## config.mk

```make
export PLATFORM = ihp-sg13g2
export DESIGN_NAME = seg_595_rx
export DESIGN_NICKNAME = d
export VERILOG_FILES = /design/src/rtl/seg_595_rx.sv
export SDC_FILE = /design/constraint.sdc
export NUM_CORES = 1
export LEC_CHECK = 0
export BUFFER_PORTS_ARGS = -buffer_cell sg13g2_buf_2
export CORE_MARGIN = 20
export CORE_UTILIZATION = 40
export CTS_CLUSTER_SIZE = 5
export DETAILED_ROUTE_END_ITERATION = 16
export GPL_TIMING_DRIVEN = 0
export MAX_ROUTING_LAYER = Metal4
export PLACE_DENSITY = 0.69
export RECOVER_POWER = 100
export SETUP_SLACK_MARGIN = 0.02
export SYNTH_ARGS = -nofsm -noshare
export SYNTH_HDL_FRONTEND = slang
export SYNTH_SLANG_ARGS = --single-unit
```

## constraint.sdc

```tcl
create_clock -name sys_clk -period 2.15 [get_ports sys_clk]
set_input_delay 0.645 -clock sys_clk [delete_from_list [all_inputs] [get_ports sys_clk]]
set_output_delay 0.645 -clock sys_clk [all_outputs]
set_load 0.005 [all_outputs]
```

## src/rtl/seg_595_rx.sv

```systemverilog
// Receiver for a 74HC595 serial display bus: oversamples shcp/stcp/ds on sys_clk,
// rebuilds the storage register, and keeps a per-digit copy of the last valid segment code.
module seg_595_rx #(
    parameter int FRAME_W   = 14,
    parameter int DIGIT_NUM = 6,
    parameter int IDLE_TO   = 1000
) (
    input  logic                     sys_clk,
    input  logic                     sys_rst_n,
    input  logic                     shcp,
    input  logic                     stcp,
    input  logic                     ds,
    output logic [7:0]               seg_out,
    output logic [DIGIT_NUM-1:0]     sel_out,
    output logic [8*DIGIT_NUM-1:0]   disp_seg,
    output logic [DIGIT_NUM-1:0]     digit_upd,
    output logic                     frame_valid,
    output logic                     frame_err
);

    localparam int IDLE_W = $clog2(IDLE_TO + 1);

    function automatic logic is_onehot(input logic [DIGIT_NUM-1:0] v);
        int n;
        n = 0;
        for (int i = 0; i < DIGIT_NUM; i++) begin
            if (v[i]) n++;
        end
        return (n == 1);
    endfunction

    function automatic logic [3:0] sat_inc(input logic [3:0] v);
        return (v == 4'd15) ? 4'd15 : v + 4'd1;
    endfunction

    logic shcp_p0, shcp_p1, shcp_p2;
    logic stcp_p0, stcp_p1, stcp_p2;
    logic ds_p0, ds_p1;

    logic [FRAME_W-1:0]   sreg;
    logic [3:0]           bit_cnt;
    logic [IDLE_W-1:0]    idle_cnt;

    logic                 shcp_rise, stcp_rise, idle_hit, frame_ok;
    logic [FRAME_W-1:0]   sreg_nxt;
    logic [3:0]           cnt_nxt;
    logic [7:0]           seg_nxt;
    logic [DIGIT_NUM-1:0] sel_nxt;

    // Stage p0/p1: two-flop synchronisers; p2: history for rise detection
    always_ff @(posedge sys_clk or negedge sys_rst_n) begin
        if (!sys_rst_n) begin
            shcp_p0 <= 1'b0;
            shcp_p1 <= 1'b0;
            shcp_p2 <= 1'b0;
            stcp_p0 <= 1'b0;
            stcp_p1 <= 1'b0;
            stcp_p2 <= 1'b0;
            ds_p0   <= 1'b0;
            ds_p1   <= 1'b0;
        end else begin
            shcp_p0 <= shcp;
            shcp_p1 <= shcp_p0;
            shcp_p2 <= shcp_p1;
            stcp_p0 <= stcp;
            stcp_p1 <= stcp_p0;
            stcp_p2 <= stcp_p1;
            ds_p0   <= ds;
            ds_p1   <= ds_p0;
        end
    end

    // A coincident latch sees the shift that happens on the same edge
    always_comb begin
        shcp_rise = shcp_p1 & ~shcp_p2;
        stcp_rise = stcp_p1 & ~stcp_p2;
        idle_hit  = (idle_cnt == IDLE_W'(IDLE_TO));
        sreg_nxt  = shcp_rise ? {sreg[FRAME_W-2:0], ds_p1} : sreg;
        cnt_nxt   = shcp_rise ? sat_inc(bit_cnt) : bit_cnt;
        seg_nxt   = sreg_nxt[FRAME_W-1 -: 8];
        sel_nxt   = sreg_nxt[DIGIT_NUM-1:0];
        frame_ok  = (cnt_nxt == 4'(FRAME_W)) && is_onehot(sel_nxt);
    end

    always_ff @(posedge sys_clk or negedge sys_rst_n) begin
        if (!sys_rst_n) begin
            sreg     <= '0;
            bit_cnt  <= 4'd0;
            idle_cnt <= '0;
        end else begin
            sreg <= sreg_nxt;
            if (stcp_rise)
                bit_cnt <= 4'd0;
            else if (shcp_rise)
                bit_cnt <= cnt_nxt;
            else if (idle_hit)
                bit_cnt <= 4'd0;
            if (shcp_rise || stcp_rise)
                idle_cnt <= '0;
            else if (!idle_hit)
                idle_cnt <= idle_cnt + IDLE_W'(1);
        end
    end

    // Storage register and digit table update on the latch edge
    always_ff @(posedge sys_clk or negedge sys_rst_n) begin
        if (!sys_rst_n) begin
            seg_out     <= 8'hFF;
            sel_out     <= '0;
            disp_seg    <= {DIGIT_NUM{8'hFF}};
            digit_upd   <= '0;
            frame_valid <= 1'b0;
            frame_err   <= 1'b0;
        end else begin
            digit_upd   <= '0;
            frame_valid <= 1'b0;
            frame_err   <= 1'b0;
            if (stcp_rise) begin
                seg_out     <= seg_nxt;
                sel_out     <= sel_nxt;
                frame_valid <= frame_ok;
                frame_err   <= ~frame_ok;
                if (frame_ok) begin
                    for (int n = 0; n < DIGIT_NUM; n++) begin
                        if (sel_nxt[n]) begin
                            disp_seg[8*n +: 8] <= seg_nxt;
                            digit_upd[n]       <= 1'b1;
                        end
                    end
                end
            end
        end
    end

endmodule
```

==> impl_metrics.prom, run 1 <==
# TYPE chip_impl_metric gauge
chip_impl_info{name="status",value="finished, violations left"} 1
chip_impl_info{name="violated_checks",value="max-fanout violations"} 1
chip_impl_metric{name="postRouteWirelength",unit="um"} 15300
chip_impl_metric{name="dr_total_vias",unit=""} 3236
chip_impl_metric{name="detailedPlacementHpwl",unit="um"} 11600
chip_impl_metric{name="drt-wirelength-per-cell",unit="um"} 28.7
chip_impl_metric{name="grt_pass1_vias",unit=""} 3327
chip_impl_metric{name="internal_power",unit="mW"} 4.04
chip_impl_metric{name="die_area",unit="mm2"} 0.0332
chip_impl_metric{name="global_route.overflow_total",unit=""} 0
chip_impl_metric{name="hold_viol",unit=""} 0
chip_impl_metric{name="worstSkewPairLatency",unit="ps"} 290
chip_impl_metric{name="die_y",unit="um"} 182
chip_impl_metric{name="wp_data_arrival",unit="ps"} 2210
chip_impl_metric{name="worst_pin_slew",unit="ps"} 605
chip_impl_metric{name="synthCells",unit=""} 405
chip_impl_metric{name="power.clock.fraction",unit="%"} 34.7
chip_impl_metric{name="clkSinkCount",unit=""} 106
chip_impl_metric{name="power_density",unit="mW/mm2"} 505
chip_impl_metric{name="core_area",unit="mm2"} 0.0193
chip_impl_metric{name="power.share.sequential",unit="%"} 59.0
chip_impl_metric{name="power.combinational.fraction",unit="%"} 6.3
chip_impl_metric{name="maxCapViolCount",unit=""} 0
chip_impl_metric{name="finalSetupViolations",unit=""} 0
chip_impl_metric{name="max_clk_rate",unit="MHz"} 492
chip_impl_metric{name="vdd_ir_drop_max",unit="mV"} 6.20
chip_impl_info{name="tritoncts",value="done"} 1
chip_impl_metric{name="postSynthRegisterBits",unit=""} 106
chip_impl_info{name="netlist_top_cells_count",value="dfrbpq_1, inv_1, mux2_1, nand2_1, o21ai_1"} 1
chip_impl_info{name="synthMostInstantiatedCell",value="dfrbpq_1"} 1
chip_impl_metric{name="ys_seq_area_share",unit="%"} 64.2
chip_impl_metric{name="synth.top_cell.area_share",unit="%"} 64.2
chip_impl_info{name="yosys-top-cells-area",value="dfrbpq_1, mux2_1, inv_1"} 1
chip_impl_metric{name="well_tap_count",unit=""} 0
chip_impl_metric{name="die_x",unit="um"} 182
chip_impl_metric{name="finish.net_count",unit=""} 535
chip_impl_metric{name="worst_slew_margin_rel",unit="%"} 75.9
chip_impl_metric{name="synth_compound_area_share",unit="%"} 5.83
chip_impl_metric{name="synth_warnings",unit=""} 1
chip_impl_metric{name="synth_simple_gate_area_share",unit="%"} 11.9
chip_impl_metric{name="syn-mean-instance-area",unit="um2"} 20.0
chip_impl_metric{name="grt_pass1_wl",unit="um"} 23100
chip_impl_metric{name="grt_max_degree",unit=""} 17
chip_impl_metric{name="drive_above_1_share",unit="%"} 5.62
chip_impl_metric{name="cp_data_required_time",unit="ps"} 2320
chip_impl_metric{name="insertedDiodeCount",unit=""} 0
chip_impl_metric{name="power.leakage",unit="nW"} 654
chip_impl_metric{name="clk_pin_slew",unit="ps"} 30
chip_impl_metric{name="total_cts_buffers",unit=""} 17
chip_impl_metric{name="synth_cell_type_count",unit=""} 29
chip_impl_metric{name="post-route-drc-count",unit=""} 0
chip_impl_metric{name="muxShareOfSynthArea",unit="%"} 9.87
chip_impl_metric{name="pins_over_their_fanout_limit",unit=""} 1
chip_impl_metric{name="clk_path_buf_depth",unit=""} 2
chip_impl_metric{name="detail_route.iter0.violations",unit=""} 160
chip_impl_metric{name="gp_congestion",unit=""} 0.640
chip_impl_metric{name="initial_utilization",unit="%"} 42.0
chip_impl_metric{name="worst-path-max-fanout",unit=""} 8
chip_impl_metric{name="cts_hold_repair_buffers",unit=""} 0
chip_impl_metric{name="initial_antenna_violation_count",unit=""} 0
chip_impl_metric{name="global_routing_usage_summed_across_all_routing_layers",unit="%"} 8.57
chip_impl_info{name="hp-class",value="reg2reg"} 1
chip_impl_info{name="timing.setup.critical_path_class",value="reg2reg"} 1
chip_impl_metric{name="clock_skew",unit="ps"} 4.29
chip_impl_metric{name="flow.area_growth_from_synthesis",unit="%"} 19.2
chip_impl_metric{name="dr.pass1.iters",unit=""} 4
chip_impl_metric{name="drv_slew",unit=""} 0
chip_impl_metric{name="syn_area",unit="mm2"} 0.00809
chip_impl_metric{name="cts.htree.levels",unit=""} 4
chip_impl_metric{name="synthXorXnorAreaFrac",unit="%"} 1.61
chip_impl_metric{name="synth.net_count",unit=""} 410
chip_impl_metric{name="period_minus_slack",unit="ps"} 2030
chip_impl_info{name="synth_comb_area_leader",value="simple AND/OR/NAND/NOR gates"} 1
chip_impl_metric{name="min_period_over_period",unit="%"} 94.6
chip_impl_info{name="critical_path.endpoint_type",value="flip-flop"} 1
chip_impl_metric{name="detail-route-antenna-nets",unit=""} 0
chip_impl_info{name="most_used_flip_flop_cell_after_synthesis",value="dfrbpq_1"} 1
chip_impl_info{name="clock-root-buffer",value="buf_8"} 1
chip_impl_metric{name="switching_share",unit="%"} 16.9
chip_impl_metric{name="row_count",unit=""} 36
chip_impl_info{name="timing.critical_path.from_type",value="flip-flop"} 1
chip_impl_metric{name="top_level_ports",unit=""} 75
chip_impl_metric{name="port_buffers",unit=""} 74
chip_impl_metric{name="via_per_inst",unit=""} 6.06
chip_impl_metric{name="setup_tns",unit="ps"} 0
chip_impl_metric{name="final.hold.worst_slack",unit="ps"} 192
chip_impl_metric{name="total_switching_power",unit="mW"} 0.824
chip_impl_info{name="yosys.area.top_type",value="dfrbpq_1"} 1
-- critical path: stages (launching register included) --
cell,delay [ps]
dfrbpq_1,190
nand2b_2,120
buf_8,80
buf_1,160
nand3b_1,150
a221oi_1,280
nand4_1,160
buf_1,130
nor3_1,110
buf_1,150
buf_2,190
mux2_1,200
-- per-layer routing --
layer   up-vias  wire (um)  global-route usage [%]
Metal1     1659          -                       -
Metal2     1488       7900                    15.0
Metal3       89       6920                    10.2
Metal4        0        500                  0.0269
Metal5        -          0                       -
-- layout make-up --
cell class | instances | area, um2
clock inverter | 6 | 32.7
clock buffer | 17 | 749
sequential | 106 | 5190
buffer | 15 | 127
timing repair buffer | 106 | 784
multi-input combinational | 210 | 2360
inverter | 74 | 403
fill | 1103 | 9620
-- cell usage in the layout (no fill, tap or decap), types with 12 or more instances in the layout --
master	synthesis	routed
and2_1	12	12
a21oi_1	18	18
o21ai_1	22	22
mux2_1	44	44
buf_16	0	16
nand2_1	32	32
inv_1	74	80
buf_1	8	111
nor2_1	17	17
dfrbpq_1	106	106
-- power by group through the flow --
stage | clock network, mW | logic, mW | registers (mW)
floorplan | 0 | 0.174 | 2.89
global placement | 0 | 0.291 | 2.90
finish | 1.69 | 0.306 | 2.87
detailed placement | 0 | 0.314 | 2.90
global route | 1.78 | 0.345 | 2.88
CTS | 1.71 | 0.320 | 2.87
-- flip-flops by register name, summed over array words and instances (netlist names) --
register     count
disp_seg        48
sreg            14
idle_cnt        10
seg_out          8
digit_upd        6
sel_out          6
bit_cnt          4
ds_p0            1
ds_p1            1
frame_err        1
frame_valid      1
shcp_p0          1
shcp_p1          1
shcp_p2          1
stcp_p0          1
stcp_p1          1
stcp_p2          1
-- worst paths after layout --
| check | startpoint | cells past startpoint | end | slack (ps) |
|---|---|---|---|---|
| max | shcp_p2 | 11 | disp_seg[9] | 120 |
| min in group asynchronous | sys_rst_n | 3 | disp_seg[4] | 870 |
| max reg2reg | shcp_p2 | 11 | disp_seg[9] | 120 |
| max in group asynchronous | sys_rst_n | 5 | sel_out[2] | 650 |
| min | shcp_p0 | 0 | shcp_p1 | 190 |
| min reg2reg | shcp_p0 | 0 | shcp_p1 | 190 |
-- cells by family after synthesis --
family | count (synthesis)
AOI/OAI and AO/OA | 49
muxes | 44
xor gates and xnor gates | 9
and+or+nand+nor | 108
DFF | 106
buffers and inverters | 89
-- stage by stage --
step                      power (mW)  cell area (um2)  setup slack, ps  utilization [%]  cells
after floorplan                 3.06             8090              620                -    405
after global placement          3.19             8760            -11.7             45.5    479
after detailed placement        3.21             8990             85.7             46.6    510
after CTS                       4.90             9770             58.1             50.7    533
after global routing            5.00             9650            -10.0             50.1    534
final                           4.87             9650              116             50.1    534
-- timing repair --
action	in CTS	in global routing
resized for setup	0	4
setup endpoints to repair	0	33
setup buffers	0	1
Note: power is estimated with default switching activity, not from simulation.
==> run 2: changes to the inputs <==
--- a/config.mk
+++ b/config.mk
@@ -7,12 +7,12 @@
 export LEC_CHECK = 0
 export BUFFER_PORTS_ARGS = -buffer_cell sg13g2_buf_2
 export CORE_MARGIN = 20
-export CORE_UTILIZATION = 40
+export CORE_UTILIZATION = 25
 export CTS_CLUSTER_SIZE = 5
 export DETAILED_ROUTE_END_ITERATION = 16
 export GPL_TIMING_DRIVEN = 0
 export MAX_ROUTING_LAYER = Metal4
-export PLACE_DENSITY = 0.69
+export PLACE_DENSITY = 0.5
 export RECOVER_POWER = 100
 export SETUP_SLACK_MARGIN = 0.02
 export SYNTH_ARGS = -nofsm -noshare
==> run 2 against run 1 <==
The flow still finishes with violations (max-fanout violations). Critical path depth shrank 2. Non-clock buffer count rose by 3. Design area grew 0.17%. Critical path type unchanged. Largest cell class unchanged. Largest power group unchanged.
==> impl_metrics.prom, run 2 (synthesized netlist as in run 1, its figures left out) <==
# TYPE chip_impl_metric gauge
chip_impl_metric{name="initial_antenna_violation_count",unit=""} 0
chip_impl_metric{name="port_buffers",unit=""} 74
chip_impl_info{name="timing.setup.critical_path_class",value="reg2reg"} 1
chip_impl_metric{name="total_power",unit="mW"} 4.87
chip_impl_metric{name="flow.area_growth_from_synthesis",unit="%"} 19.4
chip_impl_info{name="hp-class",value="reg2reg"} 1
chip_impl_metric{name="insertedDiodeCount",unit=""} 0
chip_impl_metric{name="maxCapViolCount",unit=""} 0
chip_impl_metric{name="period_minus_slack",unit="ps"} 1930
chip_impl_info{name="mostFrequentLayoutCells",value="buf_1, dfrbpq_1, inv_1"} 1
chip_impl_metric{name="dr.pass1.iters",unit=""} 5
chip_impl_metric{name="postRouteWirelength",unit="um"} 16700
chip_impl_info{name="timing.critical_path.from_type",value="flip-flop"} 1
chip_impl_metric{name="worst_pin_slew",unit="ps"} 611
chip_impl_metric{name="row_count",unit=""} 46
chip_impl_metric{name="post-route-drc-count",unit=""} 0
chip_impl_metric{name="drt-wirelength-per-cell",unit="um"} 31.1
chip_impl_metric{name="core_area",unit="mm2"} 0.0312
chip_impl_metric{name="detail_route.iter0.violations",unit=""} 87
chip_impl_metric{name="timing.reg2reg.worst_path_depth",unit=""} 9
chip_impl_metric{name="wp_data_arrival",unit="ps"} 2100
chip_impl_metric{name="global_route.overflow_total",unit=""} 0
chip_impl_info{name="grt_setup_unrepaired",value="no"} 1
chip_impl_info{name="tritoncts",value="done"} 1
chip_impl_metric{name="clock_skew",unit="ps"} 1.98
chip_impl_metric{name="finalSetupViolations",unit=""} 0
chip_impl_metric{name="die_area",unit="mm2"} 0.0484
chip_impl_metric{name="worst-path-max-fanout",unit=""} 8
chip_impl_info{name="layout_top_registers",value="disp_seg (48), sreg (14), idle_cnt (10)"} 1
chip_impl_info{name="clock-root-buffer",value="buf_8"} 1
chip_impl_metric{name="post-route-worst-setup-slack",unit="ps"} 225
chip_impl_info{name="final_common_cell",value="buf_1"} 1
chip_impl_metric{name="place_ws",unit="ps"} 89.9
chip_impl_info{name="path_cells",value="nor2b_2 > mux2_1 > a221oi_1 > nand4_1 > buf_1 > nor3_1 > buf_2 > buf_1 > mux2_1"} 1
chip_impl_metric{name="via_per_inst",unit=""} 5.89
chip_impl_metric{name="power.leakage",unit="nW"} 1390
chip_impl_metric{name="gp_congestion",unit=""} 0.625
chip_impl_info{name="largest_register",value="disp_seg"} 1
chip_impl_metric{name="min_period_over_period",unit="%"} 89.5
chip_impl_metric{name="drive_above_1_share",unit="%"} 5.40
chip_impl_metric{name="top_level_ports",unit=""} 75
chip_impl_metric{name="largest_register_ffs",unit=""} 48
chip_impl_metric{name="grt_pass1_vias",unit=""} 3454
chip_impl_metric{name="max_clk_rate",unit="MHz"} 519
chip_impl_metric{name="total_cts_buffers",unit=""} 17
chip_impl_metric{name="worst_slew_margin_rel",unit="%"} 75.6
chip_impl_metric{name="clk_pin_slew",unit="ps"} 30
chip_impl_metric{name="detail-route-antenna-nets",unit=""} 0
chip_impl_metric{name="initial_utilization",unit="%"} 25.9
chip_impl_info{name="critical_path.endpoint_type",value="flip-flop"} 1
chip_impl_metric{name="fill_cells",unit=""} 2094
chip_impl_metric{name="vdd_ir_drop_max",unit="mV"} 12.3
chip_impl_metric{name="finish.net_count",unit=""} 538
chip_impl_info{name="status",value="finished, violations left"} 1
chip_impl_metric{name="hold_path_depth",unit=""} 0
chip_impl_metric{name="worstSkewPairLatency",unit="ps"} 300
chip_impl_metric{name="power_density",unit="mW/mm2"} 504
chip_impl_metric{name="timing.critical_path.buf_inv",unit=""} 3
chip_impl_metric{name="global_routing_usage_summed_across_all_routing_layers",unit="%"} 6.66
chip_impl_info{name="dominant_delay_contributor_by_cell_family_on_the_critical_path",value="buffers and inverters"} 1
chip_impl_info{name="crit_path_top_delay_cell",value="buf_1"} 1
chip_impl_metric{name="well_tap_count",unit=""} 0
chip_impl_metric{name="cp_data_required_time",unit="ps"} 2330
chip_impl_metric{name="pins_over_their_fanout_limit",unit=""} 1
chip_impl_metric{name="number_of_logic_stages_on_the_critical_path_including_buffering",unit=""} 9
chip_impl_metric{name="cts.htree.levels",unit=""} 4
chip_impl_metric{name="die_x",unit="um"} 220
chip_impl_metric{name="grt_max_degree",unit=""} 17
chip_impl_metric{name="hold_viol",unit=""} 0
chip_impl_metric{name="grt_pass1_wl",unit="um"} 25300
chip_impl_info{name="violated_checks",value="max-fanout violations"} 1
chip_impl_metric{name="clk_path_buf_depth",unit=""} 2
chip_impl_metric{name="worst_path_largest_cell_delay",unit="ps"} 250
chip_impl_metric{name="detailedPlacementHpwl",unit="um"} 13100
chip_impl_metric{name="cts_hold_repair_buffers",unit=""} 0
chip_impl_metric{name="die_y",unit="um"} 220
chip_impl_metric{name="finalCoreUtilization",unit="%"} 31.0
chip_impl_metric{name="drv_slew",unit=""} 0
chip_impl_metric{name="dr_total_vias",unit=""} 3161
chip_impl_metric{name="clkSinkCount",unit=""} 106
==> run 2: cell count changes in the layout (fill, tap and decap cells not counted), sizes merged <==
cell	delta
buf	+3
==> run 2: worst paths after layout <==
kind,from,endpoint,slack [ps]
setup / recovery,shcp_p1,disp_seg[19],220
hold / removal,stcp_p0,stcp_p1,190
min in group asynchronous,sys_rst_n,digit_upd[3],840
max in group asynchronous,sys_rst_n,idle_cnt[5],520
hold reg to reg,stcp_p0,stcp_p1,190
setup reg to reg,shcp_p1,disp_seg[19],220
==> run 2: layer usage <==
layer	GRT usage [%]	vias to the layer above	routed length, um
Metal1	-	1656	-
Metal2	11.0	1464	8070
Metal3	8.49	41	8450
Metal4	0	0	196
Metal5	-	-	0
==> run 2: through the flow <==
stage                     TNS, ps  area [um2]  hold WS, ps  cells
after floorplan                 0        8090          184    405
after global routing            0        9670          199    537
final                           0        9670          193    537
after CTS                       0        9790          194    535
after detailed placement        0        9000          185    512
after global placement      -4130        8760          186    479
==> run 2: layout make-up <==
cell class	count	area, um2	area share (%)
Sequential cell	106	5190	53.7
Clock buffer	17	749	7.75
Multi-Input combinational cell	210	2360	24.4
Timing Repair Buffer	109	804	8.32
Buffer	15	129	1.33
Inverter	74	403	4.17
Clock inverter	6	32.7	0.338
==> run 2: report_power, final <==
group          switching (mW)  internal, mW  total, mW
clock network           0.568          1.12       1.69
logic                   0.204         0.105      0.309
registers              0.0559          2.82       2.87
==> run 2: worst register-to-register path: stages, from the launching register on <==
cell	delay [ps]
dfrbpq_1	190
nor2b_2	180
mux2_1	200
a221oi_1	240
nand4_1	160
buf_1	130
nor3_1	100
buf_2	130
buf_1	250
mux2_1	230
==> run 2: repair_timing <==
action | CTS | global route
endpoints found under the setup margin | 0 | 32
gates resized for setup | 0 | 3
hold endpoints to repair | 0 | 0
setup buffers | 0 | 2
==> run 3: changes to the inputs <==
--- a/config.mk
+++ b/config.mk
@@ -5,7 +5,9 @@
 export SDC_FILE = /design/constraint.sdc
 export NUM_CORES = 1
 export LEC_CHECK = 0
+export ABC_AREA = 1
 export BUFFER_PORTS_ARGS = -buffer_cell sg13g2_buf_2
+export CORE_ASPECT_RATIO = 0.75
 export CORE_MARGIN = 20
 export CORE_UTILIZATION = 25
 export CTS_CLUSTER_SIZE = 5
@@ -15,6 +17,7 @@
 export PLACE_DENSITY = 0.5
 export RECOVER_POWER = 100
 export SETUP_SLACK_MARGIN = 0.02
+export SLEW_MARGIN = 20
 export SYNTH_ARGS = -nofsm -noshare
 export SYNTH_HDL_FRONTEND = slang
 export SYNTH_SLANG_ARGS = --single-unit
==> run 3 against run 2 <==
The run still ends with max-fanout violations unresolved. Highest routed layer unchanged. Critical endpoint is now disp_seg[25]. Critical path depth rose by 5. Clock power hardly changed. Power up 2.8%. Synthesized cell count is 28% higher.
==> impl_metrics.prom, run 3 <==
# TYPE chip_impl_metric gauge
chip_impl_info{name="status",value="finished, violations left"} 1
chip_impl_info{name="violated_checks",value="max-fanout violations"} 1
chip_impl_metric{name="row_count",unit=""} 42
chip_impl_metric{name="detailroute.wirelength.metal3",unit="um"} 9740
chip_impl_info{name="crit_path_top_delay_cell",value="dfrbpq_1"} 1
chip_impl_metric{name="maxCapViolCount",unit=""} 0
chip_impl_metric{name="cp_data_required_time",unit="ps"} 2330
chip_impl_metric{name="final.hold.worst_slack",unit="ps"} 192
chip_impl_metric{name="cts.htree.levels",unit=""} 4
chip_impl_info{name="largest_register",value="disp_seg"} 1
chip_impl_metric{name="initial_antenna_violation_count",unit=""} 0
chip_impl_metric{name="clock_skew",unit="ps"} 4.81
chip_impl_info{name="hp-class",value="reg2reg"} 1
chip_impl_metric{name="synthXorXnorAreaFrac",unit="%"} 0.162
chip_impl_metric{name="dr_total_vias",unit=""} 3768
chip_impl_metric{name="core_area",unit="mm2"} 0.0347
chip_impl_metric{name="power.leakage",unit="nW"} 1550
chip_impl_metric{name="cts_hold_repair_buffers",unit=""} 0
chip_impl_metric{name="dr.pass1.iters",unit=""} 4
chip_impl_metric{name="worst_path_largest_cell_delay",unit="ps"} 220
chip_impl_metric{name="clk_pin_slew",unit="ps"} 30
chip_impl_metric{name="worst_slew_margin_rel",unit="%"} 74.4
chip_impl_metric{name="route.layer.metal2.wl",unit="um"} 9010
chip_impl_metric{name="initial_utilization",unit="%"} 25.9
chip_impl_metric{name="postRouteWirelength",unit="um"} 18900
chip_impl_metric{name="timing.critical_path.buf_inv",unit=""} 7
chip_impl_metric{name="place_ws",unit="ps"} -10.9
chip_impl_metric{name="dp.cells",unit=""} 643
chip_impl_metric{name="synth_warnings",unit=""} 1
chip_impl_metric{name="insertedDiodeCount",unit=""} 0
chip_impl_metric{name="setup_tns",unit="ps"} 0
chip_impl_metric{name="flow.area_growth_from_synthesis",unit="%"} 17.5
chip_impl_metric{name="post-route-worst-setup-slack",unit="ps"} 196
chip_impl_info{name="tritoncts",value="done"} 1
chip_impl_info{name="final_common_cell",value="buf_1"} 1
chip_impl_info{name="route.top_layer_used",value="Metal4"} 1
chip_impl_metric{name="muxShareOfSynthArea",unit="%"} 0
chip_impl_info{name="synth_comb_area_leader",value="simple AND/OR/NAND/NOR gates"} 1
chip_impl_metric{name="max_clk_rate",unit="MHz"} 512
chip_impl_info{name="yosys.area.top_type",value="dfrbpq_1"} 1
chip_impl_info{name="timing.critical_path.from_type",value="flip-flop"} 1
chip_impl_metric{name="min_period_over_period",unit="%"} 90.9
chip_impl_metric{name="vdd_ir_drop_max",unit="mV"} 15.7
chip_impl_metric{name="largest_register_ffs",unit=""} 48
chip_impl_metric{name="drv_slew",unit=""} 0
chip_impl_metric{name="die_x",unit="um"} 259
chip_impl_info{name="dominant_delay_contributor_by_cell_family_on_the_critical_path",value="buffers and inverters"} 1
chip_impl_metric{name="worstSkewPairLatency",unit="ps"} 300
chip_impl_info{name="yosys-top-cells-area",value="dfrbpq_1, nand2_2, nand4_1"} 1
chip_impl_info{name="clock-root-buffer",value="buf_8"} 1
chip_impl_metric{name="power_density",unit="mW/mm2"} 475
chip_impl_metric{name="total_cts_buffers",unit=""} 17
chip_impl_metric{name="clkSinkCount",unit=""} 106
chip_impl_metric{name="well_tap_count",unit=""} 0
chip_impl_metric{name="finalSetupViolations",unit=""} 0
chip_impl_metric{name="synth.net_count",unit=""} 524
chip_impl_metric{name="syn_area",unit="mm2"} 0.00898
chip_impl_metric{name="total_power",unit="mW"} 5.01
chip_impl_metric{name="via_per_inst",unit=""} 5.64
chip_impl_metric{name="metal4WireLength",unit="um"} 164
chip_impl_info{name="critical_path.endpoint_type",value="flip-flop"} 1
chip_impl_info{name="path_cells",value="inv_1 > nor2_2 > buf_8 > buf_2 > nand2_1 > o21ai_1 > a21oi_1 > nor3_2 > buf_8 > buf_2 > buf_1 > buf_1 > nand4_1 > nand2_2"} 1
chip_impl_metric{name="drt-wirelength-per-cell",unit="um"} 28.3
chip_impl_info{name="most_used_flip_flop_cell_after_synthesis",value="dfrbpq_1"} 1
chip_impl_metric{name="layout.cells.non_filler",unit=""} 668
chip_impl_metric{name="synthCells",unit=""} 519
chip_impl_metric{name="fin_area",unit="mm2"} 0.0106
chip_impl_metric{name="placement.cell_area",unit="mm2"} 0.0100
chip_impl_metric{name="grt_pass1_vias",unit=""} 4323
chip_impl_metric{name="die_y",unit="um"} 204
chip_impl_metric{name="die_area",unit="mm2"} 0.0528
chip_impl_metric{name="detail_route.iter0.violations",unit=""} 131
chip_impl_info{name="synthMostInstantiatedCell",value="dfrbpq_1"} 1
chip_impl_metric{name="worst-path-max-fanout",unit=""} 8
chip_impl_metric{name="clk_path_buf_depth",unit=""} 2
chip_impl_metric{name="global_routing_usage_summed_across_all_routing_layers",unit="%"} 6.75
chip_impl_metric{name="synth_compound_area_share",unit="%"} 4.20
chip_impl_info{name="grt_setup_unrepaired",value="no"} 1
chip_impl_metric{name="wp_data_arrival",unit="ps"} 2130
chip_impl_metric{name="gp_congestion",unit=""} 0.627
chip_impl_metric{name="period_minus_slack",unit="ps"} 1950
chip_impl_metric{name="synth_simple_gate_area_share",unit="%"} 27.1
chip_impl_metric{name="global_route.overflow_total",unit=""} 0
chip_impl_info{name="timing.setup.critical_path_class",value="reg2reg"} 1
chip_impl_metric{name="finalCoreUtilization",unit="%"} 30.4
chip_impl_metric{name="fill_cells",unit=""} 2344
chip_impl_metric{name="finish.net_count",unit=""} 669
chip_impl_metric{name="drive_above_1_share",unit="%"} 16.8
chip_impl_info{name="layout_top_registers",value="disp_seg (48), sreg (14), idle_cnt (10)"} 1
chip_impl_metric{name="grt_pass1_wl",unit="um"} 29400
chip_impl_metric{name="grt_max_degree",unit=""} 17
chip_impl_metric{name="pins_over_their_fanout_limit",unit=""} 1
chip_impl_metric{name="post-route-drc-count",unit=""} 0
chip_impl_info{name="netlist_top_cells_count",value="dfrbpq_1, inv_1, nand2_2, nand2_1, nand4_1"} 1
chip_impl_metric{name="top_level_ports",unit=""} 75
chip_impl_metric{name="worst_pin_slew",unit="ps"} 641
chip_impl_metric{name="ys_seq_area_share",unit="%"} 57.8
chip_impl_metric{name="postSynthRegisterBits",unit=""} 106
chip_impl_metric{name="detail-route-antenna-nets",unit=""} 0
chip_impl_metric{name="port_buffers",unit=""} 74
chip_impl_info{name="mostFrequentLayoutCells",value="buf_1, dfrbpq_1, inv_1"} 1
chip_impl_metric{name="hold_viol",unit=""} 0
chip_impl_metric{name="detailedPlacementHpwl",unit="um"} 14700
chip_impl_metric{name="synth.top_cell.area_share",unit="%"} 57.8
chip_impl_metric{name="syn-mean-instance-area",unit="um2"} 17.3
chip_impl_metric{name="synth_cell_type_count",unit=""} 24
==> run 3: changes by cell type after synthesis, moves of 8 or more <==
cell and delta:
mux2_1 -44, nor2_1 +8, nand4_1 +42, buf_8 +13, nand2_2 +85, nand2_1 +22, inv_1 +18, and2_1 -11
==> run 3: worst paths after layout <==
| path | from | slack, ps | depth (start not counted) | end |
|---|---|---|---|---|
| max reg2reg | shcp_p1 | 200 | 14 | disp_seg[25] |
| max in group asynchronous | sys_rst_n | 730 | 6 | sreg[11] |
| min reg2reg | stcp_p0 | 190 | 0 | stcp_p1 |
| min | stcp_p0 | 190 | 0 | stcp_p1 |
| max | shcp_p1 | 200 | 14 | disp_seg[25] |
| min in group asynchronous | sys_rst_n | 870 | 3 | sreg[0] |
==> run 3: repair_timing <==
action | 4_1_cts | 5_1_grt
setup buffers | 0 | 2
gates cloned | 0 | 0
resized for setup | 2 | 7
setup endpoints to repair | 37 | 45
pin swaps | 0 | 4
==> run 3: final cells by class <==
class / count / area, um2 / share of cell area (%)
clock buffers: 17 / 749 / 7.10
plain buffers: 24 / 390 / 3.70
multi-input cells: 294 / 2730 / 25.9
clock inverters: 6 / 32.7 / 0.310
inverters: 95 / 519 / 4.92
repair buffers: 126 / 933 / 8.84
flip-flops and latches: 106 / 5190 / 49.2
==> run 3: cells by family (layout without fill, tap and decap cells) <==
group | after synthesis | after routing
flops | 106 | 106
xor+xnor | 1 | 1
simple gates | 254 | 254
compound gates | 39 | 39
buf+inv | 119 | 268
==> run 3: per-layer routing <==
layer / GRT usage, % / vias up
Metal3: 9.26 / 37
Metal4: 0 / 0
Metal5: - / -
Metal2: 10.4 / 1704
Metal1: - / 2027
==> run 3: worst register-to-register path: stages, from the launching register on <==
cell,delay [ps]
dfrbpq_1,220
inv_1,50
nor2_2,130
buf_8,110
buf_2,130
nand2_1,70
o21ai_1,120
a21oi_1,100
nor3_2,150
buf_8,110
buf_2,140
buf_1,130
buf_1,170
nand4_1,170
nand2_2,50
==> run 3: power breakdown <==
part           switching [mW]  total, mW  internal [mW]
Combinational           0.289      0.465          0.176
Clock                   0.587       1.71           1.12
Sequential             0.0392       2.84           2.80
